===== src/rtl/bsg_fifo_rolly_pkg.sv =====
// Shared types for the rolly FIFO replay controller: receiver response codes and controller states.
package bsg_fifo_rolly_pkg;

    typedef enum logic [1:0] {
        ACK_ONE = 2'd0,
        ACK_ALL = 2'd1,
        NACK    = 2'd2
    } resp_type_e;

    typedef enum logic {
        RUN   = 1'b0,
        ERROR = 1'b1
    } state_e;

endpackage


===== src/rtl/bsg_fifo_rolly_replay_ctrl_if.sv =====
// Outbound link channel of the replay controller: sequence-tagged beats with valid-then-ready handshake.
interface bsg_fifo_rolly_replay_ctrl_if #(
    parameter int width_p     = 8,
    parameter int seq_width_p = 4
);

    logic [width_p-1:0]     data;
    logic [seq_width_p-1:0] seq;
    logic                   v;
    logic                   ready;

    modport master (output data, output seq, output v, input ready);
    modport slave  (input data, input seq, input v, output ready);

endinterface


===== src/rtl/bsg_rolly_timeout_ctr.sv =====
// Response timeout counter: pulses expired_o when the count reaches timeout_p-1, then wraps to zero.
module bsg_rolly_timeout_ctr #(
    parameter int timeout_p = 64
) (
    input  logic clk_i,
    input  logic reset_i,
    input  logic clear_i,
    input  logic en_i,
    output logic expired_o
);

    localparam int cnt_width_lp = $clog2(timeout_p);
    localparam logic [cnt_width_lp-1:0] last_lp = cnt_width_lp'(timeout_p - 1);

    logic [cnt_width_lp-1:0] count;

    assign expired_o = (count == last_lp);

    always_ff @(posedge clk_i) begin
        if (reset_i | clear_i | expired_o)
            count <= '0;
        else if (en_i)
            count <= count + cnt_width_lp'(1);
    end

endmodule


===== src/rtl/bsg_fifo_rolly_replay_ctrl.sv =====
// Go-back-N retransmit controller on the read side of a rolly FIFO: tags beats, retires them on acks,
// rewinds the FIFO on nack or timeout, and latches an error once the retry budget is exhausted.
module bsg_fifo_rolly_replay_ctrl
    import bsg_fifo_rolly_pkg::*;
#(
    parameter int width_p       = 8,
    parameter int lg_size_p     = 3,
    parameter int window_p      = 4,
    parameter int seq_width_p   = 4,
    parameter int timeout_p     = 64,
    parameter int max_retries_p = 3
) (
    input  logic                   clk_i,
    input  logic                   reset_i,

    input  logic [width_p-1:0]     fifo_data_i,
    input  logic                   fifo_v_i,
    output logic                   fifo_yumi_o,
    output logic                   fifo_incr_v_o,
    output logic                   fifo_rollback_v_o,
    output logic                   fifo_ack_v_o,

    bsg_fifo_rolly_replay_ctrl_if.master link,

    input  logic                   resp_v_i,
    input  logic [1:0]             resp_type_i,

    output logic [lg_size_p:0]     outstanding_o,
    output logic                   error_o
);

    localparam int ctr_width_lp   = lg_size_p + 1;
    localparam int retry_width_lp = (max_retries_p < 1) ? 1 : $clog2(max_retries_p + 1);
    localparam logic [ctr_width_lp-1:0]   window_lp    = ctr_width_lp'(window_p);
    localparam logic [retry_width_lp-1:0] retry_max_lp = retry_width_lp'(max_retries_p);

    state_e                    state;
    logic [ctr_width_lp-1:0]   outstanding;
    logic [seq_width_p-1:0]    seq_r;
    logic [seq_width_p-1:0]    base_seq_r;
    logic [retry_width_lp-1:0] retries;
    logic                      error_r;

    logic run, busy, expired;
    logic ack_one, ack_all, nack;
    logic rollback, ack, incr, send, yumi;

    assign run  = (state == RUN) & ~reset_i;
    assign busy = (outstanding != '0);

    assign ack_one = resp_v_i & (resp_type_i == ACK_ONE);
    assign ack_all = resp_v_i & (resp_type_i == ACK_ALL);
    assign nack    = resp_v_i & (resp_type_i == NACK);

    // One FIFO op per cycle: rollback beats ack beats incr; a cycle carrying rollback or ack sends nothing.
    assign rollback = run & (nack | (expired & busy));
    assign ack      = run & ~rollback & ack_all;
    assign incr     = run & ~rollback & ~ack & ack_one & busy;
    assign send     = run & fifo_v_i & (outstanding < window_lp) & ~(rollback | ack);
    assign yumi     = send & link.ready;

    assign link.v    = send;
    assign link.data = fifo_data_i;
    assign link.seq  = seq_r;

    assign fifo_yumi_o       = yumi;
    assign fifo_incr_v_o     = incr;
    assign fifo_rollback_v_o = rollback;
    assign fifo_ack_v_o      = ack;

    assign outstanding_o = reset_i ? '0 : outstanding;
    assign error_o       = error_r & ~reset_i;

    bsg_rolly_timeout_ctr #(
        .timeout_p (timeout_p)
    ) timeout_ctr (
        .clk_i     (clk_i),
        .reset_i   (reset_i),
        .clear_i   (resp_v_i | ~busy | rollback),
        .en_i      (busy & ~resp_v_i),
        .expired_o (expired)
    );

    always_ff @(posedge clk_i) begin
        if (reset_i) begin
            state       <= RUN;
            outstanding <= '0;
            seq_r       <= '0;
            base_seq_r  <= '0;
            retries     <= '0;
            error_r     <= 1'b0;
        end else if (state == RUN) begin
            if (rollback) begin
                seq_r       <= base_seq_r;
                outstanding <= '0;
                if (retries == retry_max_lp) begin
                    state   <= ERROR;
                    error_r <= 1'b1;
                end else begin
                    retries <= retries + retry_width_lp'(1);
                end
            end else if (ack) begin
                base_seq_r  <= seq_r;
                outstanding <= '0;
                if (busy)
                    retries <= '0;
            end else begin
                // A retire and a send in the same cycle leave the window occupancy unchanged.
                if (yumi)
                    seq_r <= seq_r + seq_width_p'(1);
                if (incr) begin
                    base_seq_r <= base_seq_r + seq_width_p'(1);
                    retries    <= '0;
                end
                if (yumi & ~incr)
                    outstanding <= outstanding + ctr_width_lp'(1);
                else if (incr & ~yumi)
                    outstanding <= outstanding - ctr_width_lp'(1);
            end
        end
    end

    always_ff @(posedge clk_i) begin
        if (!reset_i)
            assert ((outstanding <= window_lp) &&
                    ((seq_r - base_seq_r) == seq_width_p'(outstanding)));
    end

endmodule


===== src/flat_wrapper.sv =====
// flat-port wrapper written by rule: the top's interface ports become plain ports
module bsg_fifo_rolly_replay_ctrl_flat import bsg_fifo_rolly_pkg::*;
#(
    parameter int width_p       = 8,
    parameter int lg_size_p     = 3,
    parameter int window_p      = 4,
    parameter int seq_width_p   = 4,
    parameter int timeout_p     = 64,
    parameter int max_retries_p = 3
)
  (clk_i, reset_i, fifo_data_i, fifo_v_i, fifo_yumi_o, fifo_incr_v_o, fifo_rollback_v_o, fifo_ack_v_o, resp_v_i, resp_type_i, outstanding_o, error_o, link_data, link_seq, link_v, link_ready);
  bsg_fifo_rolly_replay_ctrl_if #(.width_p(width_p), .seq_width_p(seq_width_p)) link_i ();
  input  logic clk_i;
  input  logic reset_i;
  input  logic [width_p-1:0] fifo_data_i;
  input  logic fifo_v_i;
  output logic fifo_yumi_o;
  output logic fifo_incr_v_o;
  output logic fifo_rollback_v_o;
  output logic fifo_ack_v_o;
  input  logic resp_v_i;
  input  logic [1:0] resp_type_i;
  output logic [lg_size_p:0] outstanding_o;
  output logic error_o;
  output wire logic [$bits(link_i.data)-1:0] link_data;
  output wire logic [$bits(link_i.seq)-1:0] link_seq;
  output wire logic [$bits(link_i.v)-1:0] link_v;
  input wire logic [$bits(link_i.ready)-1:0] link_ready;
  assign link_data = link_i.data;
  assign link_seq = link_i.seq;
  assign link_v = link_i.v;
  assign link_i.ready = link_ready;
  bsg_fifo_rolly_replay_ctrl #(.width_p(width_p), .lg_size_p(lg_size_p), .window_p(window_p), .seq_width_p(seq_width_p), .timeout_p(timeout_p), .max_retries_p(max_retries_p)) u_core (.clk_i(clk_i), .reset_i(reset_i), .fifo_data_i(fifo_data_i), .fifo_v_i(fifo_v_i), .fifo_yumi_o(fifo_yumi_o), .fifo_incr_v_o(fifo_incr_v_o), .fifo_rollback_v_o(fifo_rollback_v_o), .fifo_ack_v_o(fifo_ack_v_o), .link(link_i), .resp_v_i(resp_v_i), .resp_type_i(resp_type_i), .outstanding_o(outstanding_o), .error_o(error_o));
endmodule

===== config.mk =====
export PLATFORM = ihp-sg13g2
export DESIGN_NAME = bsg_fifo_rolly_replay_ctrl_flat
export DESIGN_NICKNAME = d
export VERILOG_FILES = /design/src/rtl/bsg_fifo_rolly_pkg.sv /design/src/rtl/bsg_fifo_rolly_replay_ctrl_if.sv /design/src/rtl/bsg_rolly_timeout_ctr.sv /design/src/rtl/bsg_fifo_rolly_replay_ctrl.sv /design/src/flat_wrapper.sv
export SDC_FILE = /design/constraint.sdc
export NUM_CORES = 1
export LEC_CHECK = 0
export BUFFER_PORTS_ARGS = -buffer_cell sg13g2_buf_2
export CAP_MARGIN = 10
export CORE_ASPECT_RATIO = 0.75
export CORE_UTILIZATION = 49
export CTS_CLUSTER_SIZE = 7
export DETAILED_ROUTE_END_ITERATION = 10
export PLACE_DENSITY = 0.77
export REMOVE_ABC_BUFFERS = 1
export SYNTH_ARGS = -nofsm -noshare
export SYNTH_HDL_FRONTEND = slang
export SYNTH_SLANG_ARGS = --single-unit
export TNS_END_PERCENT = 50

===== constraint.sdc =====
create_clock -name clk_i -period 1.1 [get_ports clk_i]
set_input_delay 0.11 -clock clk_i [delete_from_list [all_inputs] [get_ports clk_i]]
set_output_delay 0.11 -clock clk_i [all_outputs]
set_load 0.01 [all_outputs]

==> flow_metrics.tcl, run 1 <==
set metrics [dict create \
    syn_area_um2 2520 \
    dr.pass1.iters 4 \
    p_leak_nw 112 \
    finalNetCount 299 \
    fin_area_um2 3510 \
    syn_inst 171 \
    drive_gt1_share_pct 21.5 \
    dpl-instance-area_um2 3130 \
    hold_viol 0 \
    nFillCells 244 \
    metal4WireLength_um 609 \
    r2r_slack_ns -0.31 \
    synth.yosys.seq_area_share_pct 42.7 \
    metal2Wirelength_um 3070 \
    timing.hold.worst_endpoint "link_data[0]" \
    grt.overflow.total 0 \
    worstReg2RegStart "u_core.timeout_ctr.count[1]" \
    crit_required_ns 1.16 \
    wirelength_um 6120 \
    ir_drop_uv 7330 \
    io_pins 37 \
    setup_viol 21 \
    min_path_cells 0 \
    post_drt_wl_per_cell_um 21.5 \
    hpwl_um 4230 \
    via_per_inst 5.82 \
    relSlewSlack_pct 91.4 \
    clkSlewWorstSetupHoldPaths_ns 0.05 \
    period_share_pct 128 \
    max-cap-violations 0 \
    cts_tree "done" \
    coreArea_um2 4990 \
    routabilityCongestion 0.486 \
    die_h_um 97.1 \
    tns_ns -4.66 \
    grt_pass1_wl_um 9840 \
    end_kind "register" \
    rsz0062_at_grt "yes" \
    clock-sinks 22 \
    yosys_warnings 1 \
    cts_max_level 2 \
    reg2reg_depth 10 \
    layout_setup_ws_ns -0.308 \
    clock_latency_ns 0.19 \
    hold_class "input pin to output pin" \
    power_mw 1.92 \
    finalMaxSlewViolations 0 \
    seq_area_um2 1090 \
    antenna_found_initial 0 \
    syn_to_final_growth_pct 39.0 \
    rows 16 \
    clock-root-buffer "buf_4" \
    crit_start "u_core.timeout_ctr.count[1]" \
    period_needed_ns 1.41 \
    crit_type "register to register" \
    drtIter0Drc 148 \
    hold_start "fifo_data_i[0]" \
    yosys_register_bits 22 \
    dieWidth_um 118 \
    nWellTaps 0 \
    initial_core_util_pct 50.5 \
    portBuffers 20 \
    cts_max_path_buffers 2 \
    tightest_slew_ns 0.215 \
    crit_path_start_kind "register" \
    timing.rr.end "u_core.link.seq[3]" \
    ant_nets 0 \
    drv_fanout 0 \
    grt_use_total_pct 7.64 \
    route.detailed.drc 0 \
    crit_arrival_ns 1.47 \
    multi_input_area_um2 1300 \
    die_area_um2 11400 \
    fmax_mhz 710 \
    p_per_area_nw_per_um2 548 \
    path_max_fanout 5 \
    hold_slack_ns 0.220 \
    cts_hold_buf 0 \
    status "complete, but fails checks" \
    vias 1652 \
    grt_pass1_vias 1574 \
    violations "negative setup slack" \
    clock_skew_ns 0.00431 \
    metal3_length_um 2420 \
    numCtsBuffers 5 \
    antenna_cells 0 \
    avgSynthCellArea_um2 14.7 \
    grt_max_degree 8 \
    synthDistinctLibCells 32 \
]
worst max-delay path by stage:
| stage | endpoint | slack, ns | cells past startpoint |
|---|---|---|---|
| final | u_core.link.seq[3] | -0.31 | 10 |
| after global routing | fifo_yumi_o | -0.38 | 9 |
| after CTS | fifo_yumi_o | -0.21 | 9 |
| after detailed placement | u_core.outstanding[2] | -0.17 | 7 |
| after global placement | u_core.outstanding[2] | -0.15 | 7 |
| after floorplan | u_core.base_seq_r[3] | -0.25 | 6 |
logic make-up after synthesis:
| logic type | after synthesis | synth area share (%) |
|---|---|---|
| other | 1 | 0.288 |
| AO/OA/AOI/OAI | 34 | 13.6 |
| multiplexers | 3 | 2.16 |
| flip-flops | 22 | 42.7 |
| XOR/XNOR | 8 | 4.60 |
| buffers and inverters | 24 | 7.77 |
| AND/OR/NAND/NOR | 79 | 28.9 |
cell usage in the layout (no fill, tap or decap), drive strengths merged, types with 4 or more instances in the layout:
master,instances
nor2b,6
tiehi,22
buf,104
a221oi,4
inv,12
nand2b,5
dfrbpq,22
nor2,19
nand2,11
a21oi,14
o21ai,11
or2,4
nor3,9
nand3,9
xor2,5
and2,4
what timing repair did:
action                                  CTS  global route
setup buffers                            21             4
endpoints found under the setup margin   21            21
resized for setup                        15            14
pin swaps                                19             8
registers in the layout, indices dropped and copies added, names as in the netlist:
name and cells:
u_core.timeout_ctr.count 6, u_core.base_seq_r 4, u_core.link.seq 4, u_core.outstanding 4
u_core.retries 2, u_core.error_r 1, u_core.state 1
report_power, final:
part / internal [mW] / total, mW / switching, mW
logic: 0.190 / 0.389 / 0.199
registers: 1.14 / 1.17 / 0.0296
clock network: 0.173 / 0.357 / 0.183
cell usage after synthesis:
cell type / instances / area, µm²
or4_1: 1 / 14.5
a21oi_1: 14 / 127
nor2_1: 19 / 138
buf_1: 10 / 72.6
and3_1: 1 / 12.7
nor3_1: 8 / 72.6
and2_1: 3 / 27.2
nand3_1: 9 / 81.6
nor4_2: 1 / 21.8
a22oi_1: 3 / 32.5
mux2_1: 3 / 54.4
xor2_1: 5 / 72.6
nor3_2: 1 / 16.3
buf_4: 3 / 43.5
or2_1: 4 / 36.3
and2_2: 1 / 10.9
or3_1: 3 / 38.1
tiehi: 1 / 7.26
a21o_1: 2 / 25.4
nand2b_1: 5 / 45.4
and4_1: 3 / 43.5
nand2_1: 11 / 79.8
dfrbpq_1: 22 / 1080
xnor2_1: 3 / 43.5
inv_1: 9 / 49.0
inv_2: 1 / 7.26
a221oi_1: 4 / 58.1
nand3b_1: 1 / 12.7
buf_8: 1 / 23.6
o21ai_1: 11 / 99.8
nor2b_1: 6 / 54.4
nand4_1: 2 / 21.8
cell type report:
cell class	count	area share, %
Clock inverter	2	0.311
Inverter	10	1.81
Multi-Input combinational cell	124	37.1
Sequential cell	22	31.0
Timing Repair Buffer	99	23.2
Tie cell	22	4.55
Clock buffer	5	2.07
stage by stage:
stage                     cells  util (%)  worst slack (ns)
after floorplan             178         -            -0.252
after global placement      254      62.7            -0.146
after detailed placement    254      62.7            -0.168
after CTS                   281      68.5            -0.212
after global routing        284      70.2            -0.379
final                       284      70.2            -0.308
metal layers:
| layer | vias to the layer above | part of all wire (%) | track usage (%) |
|---|---|---|---|
| Metal1 | 807 | - | - |
| Metal5 | - | 0.31 | 0 |
| Metal4 | 2 | 10 | 0.637 |
| Metal3 | 100 | 40 | 10.0 |
| Metal2 | 743 | 50 | 21.7 |
worst max-delay path, stage by stage (launching register included):
cell and delay [ns]:
dfrbpq_2 0.20, nand4_1 0.19, or3_1 0.21, buf_1 0.09, nand4_1 0.06, buf_2 0.12, buf_2 0.09, buf_8 0.08
nand2_2 0.06, a21o_1 0.13, a21oi_2 0.07
Power figures use the tool's default switching activity.
==> run 2, diff against run 1 <==
==> constraint.sdc (replaced) <==
create_clock -name clk_i -period 1.1 [get_ports clk_i]
set_input_delay 0.11 -clock clk_i [delete_from_list [all_inputs] [get_ports clk_i]]
set_output_delay 0.11 -clock clk_i [all_outputs]
set_load 0.1 [all_outputs]
==> flow_metrics.tcl, run 2 (synthesis results as in run 1) <==
set metrics [dict create \
    status "complete, but fails checks" \
    violations "negative setup slack" \
    dr.pass1.iters 4 \
    path_max_fanout 4 \
    finalMaxSlewViolations 0 \
    largest_register_ffs 6 \
    grt_pass1_wl_um 9740 \
    grt.overflow.total 0 \
    hold_start "reset_i" \
    crit_path_start_kind "register" \
    die_h_um 97.1 \
    setup_viol 24 \
    p_leak_nw 111 \
    clkSlewWorstSetupHoldPaths_ns 0.05 \
    antenna_cells 0 \
    fmax_mhz 746 \
    drive_gt1_share_pct 26.3 \
    cts_hold_buf 0 \
    stdcell_count 278 \
    grt_max_degree 9 \
    routabilityCongestion 0.468 \
    clock-sinks 22 \
    max_flop_register "u_core.timeout_ctr.count" \
    end_kind "register" \
    initial_core_util_pct 50.5 \
    worstReg2RegStart "u_core.timeout_ctr.count[0]" \
    numCtsBuffers 5 \
    period_share_pct 122 \
    final_common_cell "buf_1" \
    timing.hold.worst_endpoint "u_core.link.seq[3]" \
    antenna_found_initial 0 \
    final_cell_mix "buf_1 (48), buf_2 (33), tiehi (22)" \
    crit_required_ns 1.17 \
    period_needed_ns 1.34 \
    ir_drop_uv 16200 \
    crit_arrival_ns 1.41 \
    die_area_um2 11400 \
    rows 16 \
    coreArea_um2 4990 \
    clock_latency_ns 0.20 \
    portBuffers 20 \
    hold_class "input pin to register" \
    dieWidth_um 118 \
    route.detailed.drc 0 \
    cts_max_path_buffers 2 \
    cts_tree "done" \
    clock_skew_ns 0.00669 \
    hold_slack_ns 0.172 \
    r2r_slack_ns -0.24 \
    syn_to_final_growth_pct 47.0 \
    crit_type "register to register" \
    clock-root-buffer "buf_4" \
    nWellTaps 0 \
    drtIter0Drc 233 \
    hold_viol 0 \
    reg2reg_depth 8 \
    tightest_slew_ns 0.228 \
    io_pins 37 \
    ant_nets 0 \
    timing.rr.end "u_core.outstanding[3]" \
    post_drt_wl_per_cell_um 24.6 \
    cts_max_level 2 \
    relSlewSlack_pct 90.9 \
    min_path_cells 3 \
    rsz0062_at_grt "yes" \
    layout_setup_ws_ns -0.240 \
    placed_cells_incl_taps 253 \
    grt_use_total_pct 7.70 \
    nFillCells 214 \
    via_per_inst 6.08 \
    p_per_area_nw_per_um2 550 \
    finalNetCount 293 \
    max-cap-violations 0 \
    wirelength_um 6840 \
    vias 1689 \
    dp_slack_ns -0.143 \
    drv_fanout 0 \
    hpwl_um 4320 \
    grt_pass1_vias 1568 \
]
[run 2: changes by cell type in the layout (fill, tap and decap cells not counted), sizes merged]
cell / change
buf: -6
[run 2: through the flow]
step                      power, mW  instance area [µm²]  util, %  TNS, ns
after detailed placement       1.62                 3270     65.6    -1.83
after global routing           2.12                 3710     74.2    -6.48
after global placement         1.60                 3270     65.6    -1.17
final                          2.04                 3710     74.2    -4.02
after CTS                      2.01                 3600     72.2    -2.88
after floorplan                1.46                 2530        -    -8.65
[run 2: worst max-delay path by stage]
stage	start	to	slack, ns	cells past startpoint
global route	u_core.timeout_ctr.count[0]	fifo_yumi_o	-0.35	8
finish	u_core.timeout_ctr.count[0]	u_core.outstanding[3]	-0.24	8
detailed placement	u_core.outstanding[0]	fifo_rollback_v_o	-0.14	6
floorplan	u_core.outstanding[0]	u_core.base_seq_r[3]	-0.86	6
global placement	u_core.outstanding[2]	u_core.link.seq[3]	-0.14	8
CTS	u_core.timeout_ctr.count[2]	u_core.outstanding[3]	-0.19	8
[run 2: area by class of cell]
class | instances | area, µm² | share of cell area, %
clock buffers | 5 | 72.6 | 1.96
clock inverters | 2 | 10.9 | 0.294
inverters | 10 | 63.5 | 1.71
multi-input cells | 124 | 1310 | 35.3
flip-flops and latches | 22 | 1080 | 29.2
tie cells | 22 | 160 | 4.31
repair buffers | 93 | 1010 | 27.2
[run 2: where the power goes]
| part | switching (mW) | internal [mW] |
|---|---|---|
| clock | 0.197 | 0.173 |
| sequential | 0.0317 | 1.14 |
| combinational | 0.292 | 0.202 |
| total | 0.521 | 1.52 |
[run 2: repair_timing]
item	4_1_cts	5_1_grt
pin swaps	20	13
setup buffers	11	8
setup endpoints to repair	21	21
gates cloned	0	0
gates resized for setup	34	10
[run 2: critical path, stage by stage, from the launching register on]
cell and delay (ns):
dfrbpq_1 0.19, nand4_1 0.17, or3_1 0.20, buf_2 0.10, a221oi_1 0.16, a221oi_1 0.13, buf_2 0.13, buf_1 0.08
a21oi_2 0.06
[run 2: routing by layer]
metal   vias up  routed length, µm  track usage [%]  part of all wire [%]
Metal1      791                  -                -                     -
Metal3      118               2560             10.7                    37
Metal2      776               3500             21.2                    51
Metal5        -                  6                0                 0.088
Metal4        4                772            0.552                    11
